$ cat config.mk
export PLATFORM = ihp-sg13g2
export DESIGN_NAME = sam_seq_fsm
export DESIGN_NICKNAME = d
export VERILOG_FILES = /design/src/rtl/sam_pkg.sv /design/src/rtl/sam_wait_timer.sv /design/src/rtl/sam_seq_fsm.sv
export SDC_FILE = /design/constraint.sdc
export NUM_CORES = 1
export LEC_CHECK = 0
export BUFFER_PORTS_ARGS = -buffer_cell sg13g2_buf_2
export CAP_MARGIN = 10
export CORE_ASPECT_RATIO = 1.25
export CORE_MARGIN = 35
export CORE_UTILIZATION = 40
export DETAILED_ROUTE_END_ITERATION = 7
export GPL_TIMING_DRIVEN = 0
export SLEW_MARGIN = 20
export SYNTH_ARGS = -nofsm -noshare
export SYNTH_HDL_FRONTEND = slang
export SYNTH_SLANG_ARGS = --single-unit
$ cat constraint.sdc
create_clock -name clk -period 1.9 [get_ports clk]
set_input_delay 0.475 -clock clk [delete_from_list [all_inputs] [get_ports clk]]
set_output_delay 0.475 -clock clk [all_outputs]
set_load 0.01 [all_outputs]
$ cat src/rtl/sam_pkg.sv
// Shared types and constants for the SAM hardwired sequencer: state encoding,
// control-word bit positions, opcodes and the per-state control words.
package sam_pkg;

  typedef enum logic [3:0] {
    S_RST  = 4'd0,
    S_F0   = 4'd1,
    S_F1   = 4'd2,
    S_F2   = 4'd3,
    S_F3   = 4'd4,
    S_DEC  = 4'd5,
    S_A0   = 4'd6,
    S_R1   = 4'd7,
    S_R2   = 4'd8,
    S_LD   = 4'd9,
    S_AD   = 4'd10,
    S_W0   = 4'd11,
    S_W1   = 4'd12,
    S_W2   = 4'd13,
    S_BR   = 4'd14,
    S_HALT = 4'd15
  } state_t;

  localparam int B_RBUS_ALU   = 0;
  localparam int B_RBUS_AC    = 1;
  localparam int B_REQUEST    = 2;
  localparam int B_RW         = 3;
  localparam int B_PC_ABUS    = 4;
  localparam int B_PC_INC     = 5;
  localparam int B_PC_CLR     = 6;
  localparam int B_MBUS_MBR   = 7;
  localparam int B_MBR_RBUS   = 8;
  localparam int B_MBR_DATA   = 9;
  localparam int B_MAR_ABUS   = 10;
  localparam int B_IR_ABUS    = 11;
  localparam int B_DATA_MBR   = 12;
  localparam int B_ADDR_MAR   = 13;
  localparam int B_ALU_PASS_B = 14;
  localparam int B_ALU_ADD    = 15;
  localparam int B_ALU_B_MBUS = 16;
  localparam int B_ALU_A_AC   = 17;
  localparam int B_AC_RBUS    = 18;
  localparam int B_ABUS_MBR   = 19;
  localparam int B_ABUS_IR    = 20;
  localparam int B_ABUS_PC    = 21;

  localparam logic [1:0] OP_LOAD  = 2'b00;
  localparam logic [1:0] OP_STORE = 2'b01;
  localparam logic [1:0] OP_ADD   = 2'b10;
  localparam logic [1:0] OP_BRN   = 2'b11;

  localparam logic [21:0] CW_NONE = 22'h000000;
  localparam logic [21:0] CW_RST  = (22'd1 << B_PC_CLR);
  localparam logic [21:0] CW_F0   = (22'd1 << B_ABUS_PC) | (22'd1 << B_MAR_ABUS);
  localparam logic [21:0] CW_RD   = (22'd1 << B_ADDR_MAR) | (22'd1 << B_RW) | (22'd1 << B_REQUEST);
  localparam logic [21:0] CW_RDW  = CW_RD | (22'd1 << B_MBR_DATA);
  localparam logic [21:0] CW_F3   = (22'd1 << B_ABUS_MBR) | (22'd1 << B_IR_ABUS) | (22'd1 << B_PC_INC);
  localparam logic [21:0] CW_A0   = (22'd1 << B_ABUS_IR) | (22'd1 << B_MAR_ABUS);
  localparam logic [21:0] CW_LD   = (22'd1 << B_MBUS_MBR) | (22'd1 << B_ALU_B_MBUS) | (22'd1 << B_ALU_PASS_B)
                                  | (22'd1 << B_RBUS_ALU) | (22'd1 << B_AC_RBUS);
  localparam logic [21:0] CW_AD   = (22'd1 << B_MBUS_MBR) | (22'd1 << B_ALU_B_MBUS) | (22'd1 << B_ALU_A_AC)
                                  | (22'd1 << B_ALU_ADD) | (22'd1 << B_RBUS_ALU) | (22'd1 << B_AC_RBUS);
  localparam logic [21:0] CW_W0   = (22'd1 << B_RBUS_AC) | (22'd1 << B_MBR_RBUS);
  localparam logic [21:0] CW_WR   = (22'd1 << B_ADDR_MAR) | (22'd1 << B_DATA_MBR) | (22'd1 << B_REQUEST);
  localparam logic [21:0] CW_BR   = (22'd1 << B_ABUS_IR) | (22'd1 << B_PC_ABUS);

  // Control word driven while sitting in state s; BR only loads PC when AC is negative.
  function automatic logic [21:0] cw_of(state_t s, logic ac15);
    logic [21:0] cw;
    case (s)
      S_RST:   cw = CW_RST;
      S_F0:    cw = CW_F0;
      S_F1:    cw = CW_RD;
      S_F2:    cw = CW_RDW;
      S_F3:    cw = CW_F3;
      S_A0:    cw = CW_A0;
      S_R1:    cw = CW_RD;
      S_R2:    cw = CW_RDW;
      S_LD:    cw = CW_LD;
      S_AD:    cw = CW_AD;
      S_W0:    cw = CW_W0;
      S_W1:    cw = CW_WR;
      S_W2:    cw = CW_WR;
      S_BR:    cw = ac15 ? CW_BR : CW_NONE;
      default: cw = CW_NONE;
    endcase
    return cw;
  endfunction

  function automatic logic is_wait_state(state_t s);
    return (s == S_F2) || (s == S_R2) || (s == S_W2);
  endfunction

endpackage

$ cat src/rtl/sam_wait_timer.sv
// Consecutive wait-cycle counter for one memory access; flags the cycle on
// which the WAIT_MAX-th wait cycle is seen. Used only with SAM_WAIT_TIMEOUT_EN.
module sam_wait_timer #(
  parameter int WAIT_MAX = 255
) (
  input  logic clk,
  input  logic rst,
  input  logic active,
  input  logic wait_i,
  output logic expired
);

  localparam int CW = (WAIT_MAX < 2) ? 1 : $clog2(WAIT_MAX + 1);

  logic [CW-1:0] count_r;

  assign expired = active && wait_i && (count_r == CW'(WAIT_MAX - 1));

  // Counter is held at zero outside wait states, so it is clear on every entry.
  always_ff @(posedge clk or posedge rst) begin
    if (rst) begin
      count_r <= '0;
    end else if (!active) begin
      count_r <= '0;
    end else if (wait_i && !expired) begin
      count_r <= count_r + CW'(1);
    end else begin
      count_r <= count_r;
    end
  end

endmodule

$ cat src/rtl/sam_seq_fsm.sv
// SAM hardwired sequencer: fetch/decode/execute FSM with registered control word.
// Optional wait-timeout to HALT is enabled by defining SAM_WAIT_TIMEOUT_EN.
module sam_seq_fsm
  import sam_pkg::*;
#(
  parameter int WAIT_MAX = 255,
  parameter int CNT_W    = 16
) (
  input  logic             clk,
  input  logic             rst,
  input  logic             wait_i,
  input  logic             ir15,
  input  logic             ir14,
  input  logic             ac15,
  output logic [21:0]      b,
  output logic [3:0]       state_o,
  output logic [CNT_W-1:0] instr_cnt,
  output logic             err_o
);

  state_t           state_r;
  state_t           next_s;
  logic [21:0]      b_r;
  logic [CNT_W-1:0] cnt_r;
  logic [1:0]       op_r;
  logic [1:0]       ir_op_s;
  logic             retire_s;
  logic             timeout_s;

  assign ir_op_s   = {ir15, ir14};
  assign b         = b_r;
  assign state_o   = state_r;
  assign instr_cnt = cnt_r;

`ifdef SAM_WAIT_TIMEOUT_EN
  logic err_r;

  sam_wait_timer #(.WAIT_MAX(WAIT_MAX)) u_wait_timer (
    .clk     (clk),
    .rst     (rst),
    .active  (is_wait_state(state_r)),
    .wait_i  (wait_i),
    .expired (timeout_s)
  );

  assign err_o = err_r;

  // Error flag latches on entry to HALT and only reset clears it.
  always_ff @(posedge clk or posedge rst) begin
    if (rst) begin
      err_r <= 1'b0;
    end else begin
      err_r <= (next_s == S_HALT);
    end
  end
`else
  assign timeout_s = 1'b0;
  assign err_o     = 1'b0;
`endif

  // Next-state rule and the retire strobe for the instruction counter.
  always_comb begin
    next_s   = state_r;
    retire_s = 1'b0;
    case (state_r)
      S_RST: next_s = S_F0;
      S_F0:  next_s = S_F1;
      S_F1:  next_s = S_F2;
      S_F2: begin
        if (timeout_s)    next_s = S_HALT;
        else if (!wait_i) next_s = S_F3;
        else              next_s = S_F2;
      end
      S_F3:  next_s = S_DEC;
      S_DEC: next_s = (ir_op_s == OP_BRN) ? S_BR : S_A0;
      S_A0:  next_s = (ir_op_s == OP_STORE) ? S_W0 : S_R1;
      S_R1:  next_s = S_R2;
      S_R2: begin
        if (timeout_s)    next_s = S_HALT;
        else if (!wait_i) next_s = (op_r == OP_ADD) ? S_AD : S_LD;
        else              next_s = S_R2;
      end
      S_LD, S_AD, S_BR: begin
        next_s   = S_F0;
        retire_s = 1'b1;
      end
      S_W0:  next_s = S_W1;
      S_W1:  next_s = S_W2;
      S_W2: begin
        if (timeout_s) begin
          next_s = S_HALT;
        end else if (!wait_i) begin
          next_s   = S_F0;
          retire_s = 1'b1;
        end else begin
          next_s = S_W2;
        end
      end
      S_HALT:  next_s = S_HALT;
      default: next_s = S_RST;
    endcase
  end

  // State, control word, opcode latch and retired-instruction counter.
  always_ff @(posedge clk or posedge rst) begin
    if (rst) begin
      state_r <= S_RST;
      b_r     <= CW_RST;
      cnt_r   <= '0;
      op_r    <= OP_LOAD;
    end else begin
      state_r <= next_s;
      b_r     <= cw_of(next_s, ac15);
      if (retire_s) begin
        cnt_r <= cnt_r + CNT_W'(1);
      end else begin
        cnt_r <= cnt_r;
      end
      // Opcode is captured when leaving DEC and A0 so R2 can pick LD vs AD.
      if ((state_r == S_DEC) || (state_r == S_A0)) begin
        op_r <= ir_op_s;
      end else begin
        op_r <= op_r;
      end
    end
  end

endmodule

* Word-level counts from Yosys, hierarchy flattened
Index checks and enable logic that the tools add are counted.
** Operators by class
- $add $sub $neg :: 1
- Eq/ne operators :: 31
- Muxes and demuxes :: 11
- Reduce and logical (&&, ||, !) cells :: 8
** Operator list (count)
- 22-bit case mux with 11 select lines :: 1
- 4-bit == test (second input constant) :: 15
- 4-bit case mux with 13 select lines :: 1
- 4-bit by 3-bit == test with 1-bit output (second input constant) :: 7
- 21-bit two-way mux :: 1
- 16-bit by 1-bit adder with 16-bit output (second input constant) :: 1
- 4-bit by 2-bit == test with 1-bit output (second input constant) :: 4
- 4-bit two-way mux :: 3
- 4-bit by 1-bit == test with 1-bit output (second input constant) :: 2
- 4-bit logical NOT :: 2
- 2-bit OR reduction :: 3
- 2-bit == test (second input constant) :: 2
- 2-bit two-way mux :: 2
- 4-bit OR reduction :: 1
- 3-bit two-way mux :: 1
- 3-bit OR reduction :: 1
- 2-bit by 1-bit == test with 1-bit output (second input constant) :: 1
- 1-bit case mux with 2 select lines :: 1
- 1-bit logical OR :: 1
- 1-bit two-way mux :: 1
** Storage, ports and cells
- Register bits after elaboration :: 44
- Input port bits :: 6
- Output and inout bits :: 43
- Word-level logic and storage cells :: 55

* Depth between registers and ports, before layout
Gate-level depths: netlist (run 1).
- Depth in word-level cells :: 7
- Mapped depth :: 7

* Worst setup path after synthesis (run 1)
Ideal clock, no wire load.
- Path type :: input to register
- From :: input port wait_i
- To :: register cnt_r[15] (netlist: instr_cnt[15])
- Arrival time :: 1183 ps
- Data required time :: 1777 ps
- Slack :: 594 ps
- Stages :: 6
- Path buffers :: 0
- Path through :: nand2_1 a21o_2 nand4_1 nor3_2 nand3_1 xnor2_1
** On the way
- Longest elaborated chain between the ends :: 2
** Ends and longest elaborated chain
- from (decl) :: RTL line sam_seq_fsm.sv:11 : input logic wait_i,
- 1-bit two-way mux :: RTL line sam_seq_fsm.sv:92 : end else if (!wait_i) begin
- 1-bit case mux with 2 select lines :: RTL line sam_seq_fsm.sv:65 : case (state_r)
- to (signal assigned) :: RTL line sam_seq_fsm.sv:115 : cnt_r <= cnt_r + CNT_W'(1);
- to (signal assigned) :: RTL line sam_seq_fsm.sv:117 : cnt_r <= cnt_r;
- to (decl) :: RTL line sam_seq_fsm.sv:24 : logic [CNT_W-1:0] cnt_r;
Every way passes these cells.
A chain may end at the register's enable or synchronous reset.

* Worst setup path in the final report (run 1)
- From :: register state_r[0] (netlist: state_o[0])
- To :: register cnt_r[15] (netlist: instr_cnt[15])
** On the way
- Longest elaborated chain between the ends :: 3
** Ends and longest elaborated chain
- from (decl) :: RTL line sam_seq_fsm.sv:21 : state_t state_r;
- from (signal assigned) :: RTL line sam_seq_fsm.sv:112 : state_r <= next_s;
- 4-bit == test :: RTL line sam_seq_fsm.sv:65
- 3-bit OR reduction
- 1-bit case mux with 2 select lines (*) :: RTL line sam_seq_fsm.sv:65
Mark *: on every way between the ends. The rest lies on a longest branch, timed or not.

==> flow_summary.json, run 1 <==
{
  "drv_fanout": 0,
  "worstPathCellList": "buf_16 -> buf_1 -> nor2b_2 -> a21o_2 -> nand4_1 -> nor3_2 -> nand3_1 -> xnor2_1",
  "die_w_microns": 149,
  "drt_pass1_iterations": 4,
  "synth.yosys.warnings": 1,
  "fin_crit_sh": 0.853,
  "power_density_nw_per_um2": 666,
  "fin_crit_ns": 1.62,
  "hold_ws_ns": 0.283,
  "max_clock_freq_mhz": 617,
  "seqPwrFrac": 0.536,
  "die_y_microns": 168,
  "clock_path_buffers": 2,
  "drcViolationCount": 0,
  "slowest_stage": "dfrbpq_1",
  "fin_total_pwr_mw": 2.51,
  "numCtsBuffers": 9,
  "leakage_nw": 251,
  "clkPwrFrac": 0.140,
  "final_antenna_net_count": 0,
  "power_frac_comb": 0.324,
  "tritoncts": "done",
  "synthFlopType": "dfrbpq_1",
  "r2r-start": "state_o[0]$_DFF_PP0_",
  "finalNonFillerCells": 237,
  "irDropWorstVdd_v": 0.00339,
  "syn_nets": 172,
  "grt_pass1_wl_mm": 9.10,
  "worst_slew_pin_slew_ns": 0.279,
  "yosysSeqAreaShare": 0.568,
  "clkTransAtPathRegs_ns": 0.04,
  "critPathBufInv": 2,
  "grtUsageTotal": 0.0345,
  "dpl.cell_count": 224,
  "htreeDepth": 3,
  "finalHoldViolCount": 0,
  "p_sw_frac": 0.263,
  "netlist_instances": 166,
  "ios": 49,
  "grt_max_degree": 9,
  "nNetsFinal": 241,
  "cts-root-buf": "buf_4",
  "min_from": "instr_cnt[15]$_DFFE_PP0P_",
  "port_buffers": 47,
  "worstSetupPathType": "reg2reg",
  "drive_gt1_frac": 0.270,
  "post-dp-hpwl_mm": 5.09,
  "slew_headroom": 0.889,
  "fin_worst_skew_ns": 0.00303,
  "first_iter_violations": 46,
  "routed_wl_mm": 6.25,
  "syn_avg_cell_area_sq_um": 18.7,
  "end_kind": "register",
  "cp.arrival_ns": 1.73,
  "post_drt_wl_per_cell_microns": 26.4,
  "p_sw_mw": 0.658,
  "nWellTaps": 0,
  "dieArea_sq_um": 25100,
  "required_ns": 2.01,
  "synth-seq-cells": 36,
  "cap_violations": 0,
  "antenna_found_initial": 0,
  "utilization": 0.506,
  "setup_viol": 0,
  "vias_per_cell": 5.41,
  "tns_ns": 0,
  "grt_pass1_vias": 1327,
  "cpLargestDelayFamily": "simple AND/OR/NAND/NOR gates",
  "min_path_type": "reg2reg",
  "cts_setup_buffers": 0,
  "synth_area_sq_um": 3100,
  "cts_resized": 0,
  "worstPathMaxFanout": 8,
  "drv_slew": 0,
  "overflow": 0,
  "core_area_sq_um": 7440,
  "rows": 25,
  "status": "finished, final reports clean",
  "initial_core_util": 0.417,
  "syn_to_final_growth_pct": 21.2,
  "vias": 1282,
  "start_kind": "register",
  "p_int_mw": 1.85,
  "cts_sinks": 36,
  "slowest_delay_ns": 0.23,
  "place_congestion": 0.526,
  "hold_buffers": 0,
  "cp-startpoint": "state_o[0]$_DFF_PP0_",
  "rsz0062_at_grt": "false",
  "insertion_delay_ns": 0.22,
  "synth_cell_types": 30,
  "diodes": 0
}
## state kept, by name, indices dropped and copies added (netlist names)
register	cells
instr_cnt	16
state_o	4
op_r	2
b	14
## per-layer routing
layer	track usage	wire length [microns]	up-vias
Metal1	-	-	710
Metal2	0.0846	3480	557
Metal3	0.0560	2730	15
Metal4	0	41	0
Metal5	0	0	-
## synth_stat cells (all sizes together) (2+ instances only)
cell type	n	area, sq um
a21o	3	39.9
a21oi	4	36.3
a22oi	4	43.4
and2	4	36.3
and3	3	38.1
buf	14	196
dfrbpq	36	1760
inv	7	38.1
mux2	2	36.3
nand2	13	94.3
nand2b	4	36.3
nand3	8	72.6
nand3b	2	25.4
nand4	4	43.5
nor2	16	116
nor2b	10	98.0
o21ai	9	81.6
or2	2	18.1
xnor2	12	174
xor2	4	58.1
## kinds of logic (layout without fill, tap and decap cells)
group / Yosys count / count (layout) / share of synthesized area
flops: 36 / 36 / 0.568
compound gates: 20 / 20 / 0.0649
other cells: 2 / 2 / 0.00468
xor+xnor: 16 / 16 / 0.0749
simple gates: 69 / 69 / 0.200
mux: 2 / 2 / 0.0117
buf+inv: 21 / 92 / 0.0754
## worst reg2reg max path, stage delays in order, from the launching register on
cell      delay (ns)
dfrbpq_1        0.23
buf_16          0.10
buf_1           0.15
nor2b_2         0.22
a21o_2          0.17
nand4_1         0.23
nor3_2          0.18
nand3_1         0.12
xnor2_1         0.10
## path summary, 6_finish.rpt
kind,depth (start not counted),slack (ns),endpoint
setup / recovery,8,0.28,instr_cnt[15]$_DFFE_PP0P_
hold / removal,1,0.28,instr_cnt[15]$_DFFE_PP0P_
setup reg to reg,8,0.28,instr_cnt[15]$_DFFE_PP0P_
hold reg to reg,1,0.28,instr_cnt[15]$_DFFE_PP0P_
max in group asynchronous,5,0.74,instr_cnt[4]$_DFFE_PP0P_
min in group asynchronous,3,0.61,instr_cnt[8]$_DFFE_PP0P_
## metrics by stage
stage	setup slack, ns	area [sq um]
after detailed placement	0.314	3610
final	0.279	3760
after global routing	0.176	3760
after global placement	0.296	3530
after CTS	0.287	3760
after floorplan	0.592	3100
## final cells by class
type,instances,area [sq um]
Clock buffer,9,131
Clock inverter,4,21.8
Inverter,7,38.1
Tie cell,2,14.5
Sequential cell,36,1760
Fill cell,429,3680
Buffer,14,196
Timing Repair Buffer,58,506
Multi-Input combinational cell,107,1090
## power groups by stage
stage | combinational [mW] | clock [mW] | sequential (mW)
after floorplan | 0.516 | 0 | 1.38
after global placement | 0.806 | 0 | 1.36
after global routing | 0.897 | 0.389 | 1.36
after detailed placement | 0.820 | 0 | 1.36
final | 0.812 | 0.352 | 1.34
after CTS | 0.828 | 0.362 | 1.35
## cells in the final DEF, fill, tap and decap left out
cell	synthesis	final
a21o_1	2	2
a21o_2	1	1
a21oi_1	4	4
a22oi_1	4	4
and2_1	4	4
and3_1	3	3
and4_1	1	1
buf_1	10	21
buf_16	2	2
buf_2	1	48
buf_4	0	9
buf_8	1	1
dfrbpq_1	36	36
inv_1	7	11
mux2_1	2	2
nand2_1	13	13
nand2b_1	4	4
nand3_1	8	8
nand3b_1	2	2
nand4_1	4	4
nor2_1	16	16
nor2b_1	8	8
nor2b_2	2	2
nor3_2	1	1
nor4_1	1	1
o21ai_1	9	9
or2_1	2	2
tiehi	1	1
tielo	1	1
xnor2_1	12	12
xor2_1	4	4
No activity file was read; power rests on OpenSTA's default activity.
==> run 2: changes to the inputs <==
- ABC_AREA: not set -> 0
- BUFFER_PORTS_ARGS: -buffer_cell sg13g2_buf_2 -> -buffer_cell sg13g2_buf_1
- CORE_ASPECT_RATIO: 1.25 -> 0.5
==> run 2 against run 1 <==
- power decreased by 1.5%
- wire length increased by 2.1%
- hold slack improved by 0.0079 ns
- via count decreased by 1.4%
- core utilization increased by 1.6 points
- sequential share of layout area increased by 1.1 points
- clock skew increased by 0.0015 ns
- clock power about the same
- design area decreased by 2.3%
- critical endpoint unchanged
- worst setup slack got worse by 0.035 ns
- largest cell class unchanged
- die area increased by 2.7%
==> flow_summary.json, run 2 (synthesis gave the netlist of run 1 again) <==
{
  "hold_buffers": 0,
  "dpl_worst_slack_ns": 0.287,
  "r2r_end": "instr_cnt[15]$_DFFE_PP0P_",
  "finalNonFillerCells": 237,
  "setup_viol": 0,
  "tns_ns": 0,
  "fillCellCount": 414,
  "die_y_microns": 132,
  "worst_slew_pin_slew_ns": 0.288,
  "final-seq-area_sq_um": 1760,
  "post_drt_wl_per_cell_microns": 26.9,
  "diodes": 0,
  "finalHoldViolCount": 0,
  "nWellTaps": 0,
  "leakage_nw": 225,
  "clock_path_buffers": 2,
  "drcViolationCount": 0,
  "drt_pass1_iterations": 4,
  "min_path_cells": 1,
  "min_path_type": "reg2reg",
  "grt_max_degree": 9,
  "routed_wl_mm": 6.38,
  "cts_resized": 0,
  "r2r-start": "state_o[0]$_DFF_PP0_",
  "min_from": "instr_cnt[3]$_DFFE_PP0P_",
  "final_common_cell": "buf_1",
  "worstPathMaxFanout": 8,
  "clkTransAtPathRegs_ns": 0.04,
  "hold_end": "instr_cnt[3]$_DFFE_PP0P_",
  "grt_pass1_vias": 1363,
  "vias_per_cell": 5.33,
  "rrSetupSlack_ns": 0.24,
  "drive_gt1_frac": 0.0717,
  "final_antenna_net_count": 0,
  "r2r_cells": 8,
  "cap_violations": 0,
  "post-dp-hpwl_mm": 5.20,
  "largest_reg_flops": 16,
  "tritoncts": "done",
  "cts-root-buf": "buf_4",
  "fin_crit_ns": 1.66,
  "end_kind": "register",
  "fin_worst_skew_ns": 0.00458,
  "insertion_delay_ns": 0.23,
  "antenna_found_initial": 0,
  "final_cell_mix": "buf_1, dfrbpq_1, nor2_1, nand2_1, xnor2_1",
  "rows": 15,
  "numCtsBuffers": 9,
  "cts_sinks": 36,
  "required_ns": 2.00,
  "power_density_nw_per_um2": 672,
  "fin_crit_sh": 0.872,
  "cts_setup_buffers": 0,
  "dieArea_sq_um": 25700,
  "rsz0062_at_grt": "false",
  "cp.arrival_ns": 1.76,
  "syn_to_final_growth_pct": 18.5,
  "dpl.cell_count": 224,
  "slew_headroom": 0.885,
  "core_area_sq_um": 7050,
  "max_clock_freq_mhz": 604,
  "multi_input_area_sq_um": 1090,
  "worstSetupPathType": "reg2reg",
  "vias": 1264,
  "start_kind": "register",
  "grt_pass1_wl_mm": 9.74,
  "nNetsFinal": 241,
  "ios": 49,
  "status": "finished, final reports clean",
  "htreeDepth": 3,
  "irDropWorstVdd_v": 0.0102,
  "first_iter_violations": 64,
  "initial_core_util": 0.440,
  "drv_slew": 0,
  "grtUsageTotal": 0.0347,
  "fin_ws_ns": 0.243,
  "place_congestion": 0.515,
  "die_w_microns": 195,
  "drv_fanout": 0,
  "overflow": 0,
  "port_buffers": 47
}
[run 2: stage by stage]
step,total power [mW],util,hold slack [ns],cell area [sq um]
detailed placement,2.15,0.500,0.276,3520
finish,2.47,0.521,0.291,3680
floorplan,1.90,-,0.275,3100
global placement,2.11,0.489,0.268,3440
CTS,2.50,0.521,0.295,3680
global route,2.62,0.521,0.303,3680
[run 2: worst max path at each step]
| stage | from | endpoint | slack [ns] | cells after the start |
|---|---|---|---|---|
| after detailed placement | state_o[0]$_DFF_PP0_ | instr_cnt[15]$_DFFE_PP0P_ | 0.29 | 8 |
| final | state_o[0]$_DFF_PP0_ | instr_cnt[15]$_DFFE_PP0P_ | 0.24 | 8 |
| after global routing | state_o[0]$_DFF_PP0_ | instr_cnt[15]$_DFFE_PP0P_ | 0.16 | 8 |
| after floorplan | rst | b[10]$_DFF_PP0_ | 0.59 | 1 |
| after global placement | rst | instr_cnt[12]$_DFFE_PP0P_ | 0.30 | 2 |
| after CTS | state_o[0]$_DFF_PP0_ | instr_cnt[15]$_DFFE_PP0P_ | 0.26 | 8 |
[run 2: layer usage]
layer / vias up / routed length (microns) / global-route usage
Metal1: 707 / - / -
Metal5: - / 0 / 0
Metal3: 19 / 2850 / 0.0570
Metal2: 538 / 3450 / 0.0843
Metal4: 0 / 84 / 0.000335
[run 2: final cells by class]
class	instances	area share
tie	2	0.00395
timing repair buffer	58	0.115
multi-input combinational	107	0.297
buffer	14	0.0533
clock inverter	4	0.00592
sequential	36	0.480
clock buffer	9	0.0355
inverter	7	0.0104
[run 2: power by group]
| part | total [mW] | switching [mW] | internal (mW) |
|---|---|---|---|
| Clock | 0.349 | 0.170 | 0.179 |
| Sequential | 1.34 | 0.0673 | 1.27 |
| Combinational | 0.778 | 0.418 | 0.360 |
| Total | 2.47 | 0.655 | 1.81 |
[run 2: critical path, cell delays in order (launching register included)]
cell and delay [ns]:
dfrbpq_1 0.23, buf_16 0.09, buf_1 0.16, nor2b_2 0.21
a21o_2 0.17, nand4_1 0.25, nor3_2 0.19, nand3_1 0.12
xnor2_1 0.11
==> run 3: changes to the inputs <==
- ABC_AREA: 0 -> 1
==> run 3 against run 2 <==
- power decreased by 45%
- wire length increased by 0.53%
- cell count increased by 11%
- hold slack about the same
- critical path type unchanged
- largest power group unchanged
==> flow_summary.json, run 3 <==
{
  "status": "finished, final reports clean",
  "yosysSeqAreaShare": 0.561,
  "grt_max_degree": 9,
  "yosysMostFrequentCell": "dfrbpq_1",
  "numCtsBuffers": 9,
  "drt_pass1_iterations": 4,
  "tns_ns": 0,
  "routed_wl_mm": 6.42,
  "min_from": "instr_cnt[12]$_DFFE_PP0P_",
  "grt_pass1_vias": 1452,
  "required_ns": 2.01,
  "final_cell_mix": "buf_1, dfrbpq_1, nand2_1, inv_1, nor2_1",
  "cts_sinks": 36,
  "power_frac_comb": 0.016,
  "fin_crit_ns": 1.28,
  "cp.arrival_ns": 1.39,
  "placed_area_sq_um": 3530,
  "cts_resized": 0,
  "r2r_end": "instr_cnt[15]$_DFFE_PP0P_",
  "die_w_microns": 195,
  "cap_violations": 0,
  "slew_headroom": 0.904,
  "p_sw_frac": 0.137,
  "place_congestion": 0.491,
  "synth-seq-cells": 36,
  "synth_top_area_share": 0.561,
  "post_drt_wl_per_cell_microns": 24.5,
  "r2r_cells": 9,
  "seqPwrFrac": 0.727,
  "drive_gt1_frac": 0.0992,
  "power_density_nw_per_um2": 372,
  "rows": 15,
  "drv_slew": 0,
  "vias_per_cell": 5.24,
  "synth_area_leader_cell": "dfrbpq_1",
  "cts-root-buf": "buf_4",
  "final_antenna_net_count": 0,
  "final_common_cell": "buf_1",
  "min_path_type": "reg2reg",
  "setup_viol": 0,
  "fin_total_pwr_mw": 1.37,
  "worst_slew_pin_slew_ns": 0.240,
  "grtUsageTotal": 0.0343,
  "initial_core_util": 0.443,
  "rrSetupSlack_ns": 0.62,
  "core_area_sq_um": 7100,
  "max_clock_freq_mhz": 778,
  "synth_cell_types": 25,
  "synth_area_sq_um": 3150,
  "nNetsFinal": 266,
  "ios": 49,
  "utilization": 0.519,
  "die_y_microns": 133,
  "insertion_delay_ns": 0.22,
  "dieArea_sq_um": 25900,
  "slowest_stage": "dfrbpq_1",
  "post-dp-hpwl_mm": 5.33,
  "grt_pass1_wl_mm": 9.72,
  "synthTopCellsByCount": "dfrbpq_1, nand2_1, nor2_1",
  "cpMostUsedCell": "nand2_1",
  "clock_path_buffers": 2,
  "syn_avg_cell_area_sq_um": 16.1,
  "r2r-start": "state_o[0]$_DFF_PP0_",
  "cts_setup_buffers": 0,
  "drv_fanout": 0,
  "worstPathCellList": "inv_4 -> nor2_2 -> nand3_1 -> nand2_2 -> nand3_1 -> nor3_2 -> nand2_1 -> nand2_1 -> nand2_1",
  "hold_end": "instr_cnt[12]$_DFFE_PP0P_",
  "leakage_nw": 226,
  "clkPwrFrac": 0.257,
  "fin_worst_skew_ns": 0.00496,
  "first_iter_violations": 40,
  "rsz0062_at_grt": "false",
  "nWellTaps": 0,
  "irDropWorstVdd_v": 0.00474,
  "worstSetupPathType": "reg2reg",
  "hold_buffers": 0,
  "p_sw_mw": 0.188,
  "fin_crit_sh": 0.676,
  "fin_ws_ns": 0.615,
  "cpLargestDelayFamily": "simple AND/OR/NAND/NOR gates",
  "syn_to_final_growth_pct": 17.1,
  "htreeDepth": 3,
  "hold_ws_ns": 0.290,
  "critPathBufInv": 1,
  "start_kind": "register",
  "antenna_found_initial": 0,
  "finalNonFillerCells": 262,
  "synth.yosys.warnings": 1,
  "overflow": 0,
  "finalHoldViolCount": 0,
  "dpl_worst_slack_ns": 0.371,
  "netlist_instances": 196,
  "clkTransAtPathRegs_ns": 0.04,
  "tritoncts": "done",
  "vias": 1372,
  "post-route-cell-area_sq_um": 3680,
  "port_buffers": 47,
  "end_kind": "register",
  "yosys-top-cells-area": "dfrbpq_1, nand2_1, nor2_1, nand3_1, inv_1",
  "largest_reg_flops": 16,
  "drcViolationCount": 0,
  "slowest_delay_ns": 0.30,
  "min_path_cells": 1,
  "worstPathMaxFanout": 8,
  "diodes": 0,
  "syn_nets": 202,
  "p_int_mw": 1.18,
  "synthFlopType": "dfrbpq_1",
  "dpl.cell_count": 249
}
[run 3: worst max path at each step]
| stage | start | to | slack [ns] | cells after the start |
|---|---|---|---|---|
| after floorplan | rst | b[10]$_DFF_PP0_ | 0.59 | 1 |
| after global placement | rst | b[21]$_DFF_PP0_ | 0.30 | 2 |
| after detailed placement | wait_i | instr_cnt[15]$_DFFE_PP0P_ | 0.37 | 9 |
| after CTS | state_o[0]$_DFF_PP0_ | instr_cnt[15]$_DFFE_PP0P_ | 0.59 | 9 |
| after global routing | state_o[0]$_DFF_PP0_ | instr_cnt[15]$_DFFE_PP0P_ | 0.46 | 9 |
| final | state_o[0]$_DFF_PP0_ | instr_cnt[15]$_DFFE_PP0P_ | 0.62 | 9 |
[run 3: cells by family after synthesis]
group,synth area share
AOI/OAI and AO/OA,0.0277
and+or+nand+nor,0.280
xor gates and xnor gates,0.0507
buffers and inverters,0.0704
muxes,0.00577
other,0.00461
DFF,0.561
[run 3: area by class of cell]
| cell class | count | area, sq um |
|---|---|---|
| tie cells | 2 | 14.5 |
| inverters | 25 | 156 |
| clock inverters | 4 | 21.8 |
| clock buffers | 9 | 131 |
| plain buffers | 9 | 65.3 |
| fillers | 423 | 3420 |
| multi-input cells | 124 | 1150 |
| repair buffers | 53 | 385 |
| flip-flops and latches | 36 | 1760 |
[run 3: power by group through the flow]
stage	combinational [mW]	clock [mW]	sequential [mW]
2_1_floorplan	0.0116	0	1.01
3_3_place_gp	0.0190	0	1.01
3_5_place_dp	0.0228	0	1.01
4_1_cts	0.0228	0.366	0.995
5_1_grt	0.0250	0.395	0.994
6_report	0.0221	0.351	0.995
[run 3: layer usage]
layer	global-route usage	vias to the layer above	wire, microns	part of all wire
Metal1	-	763	-	-
Metal3	0.0509	23	2560	0.40
Metal4	0	0	149	0.023
Metal2	0.0909	586	3710	0.58
Metal5	0	-	0	0
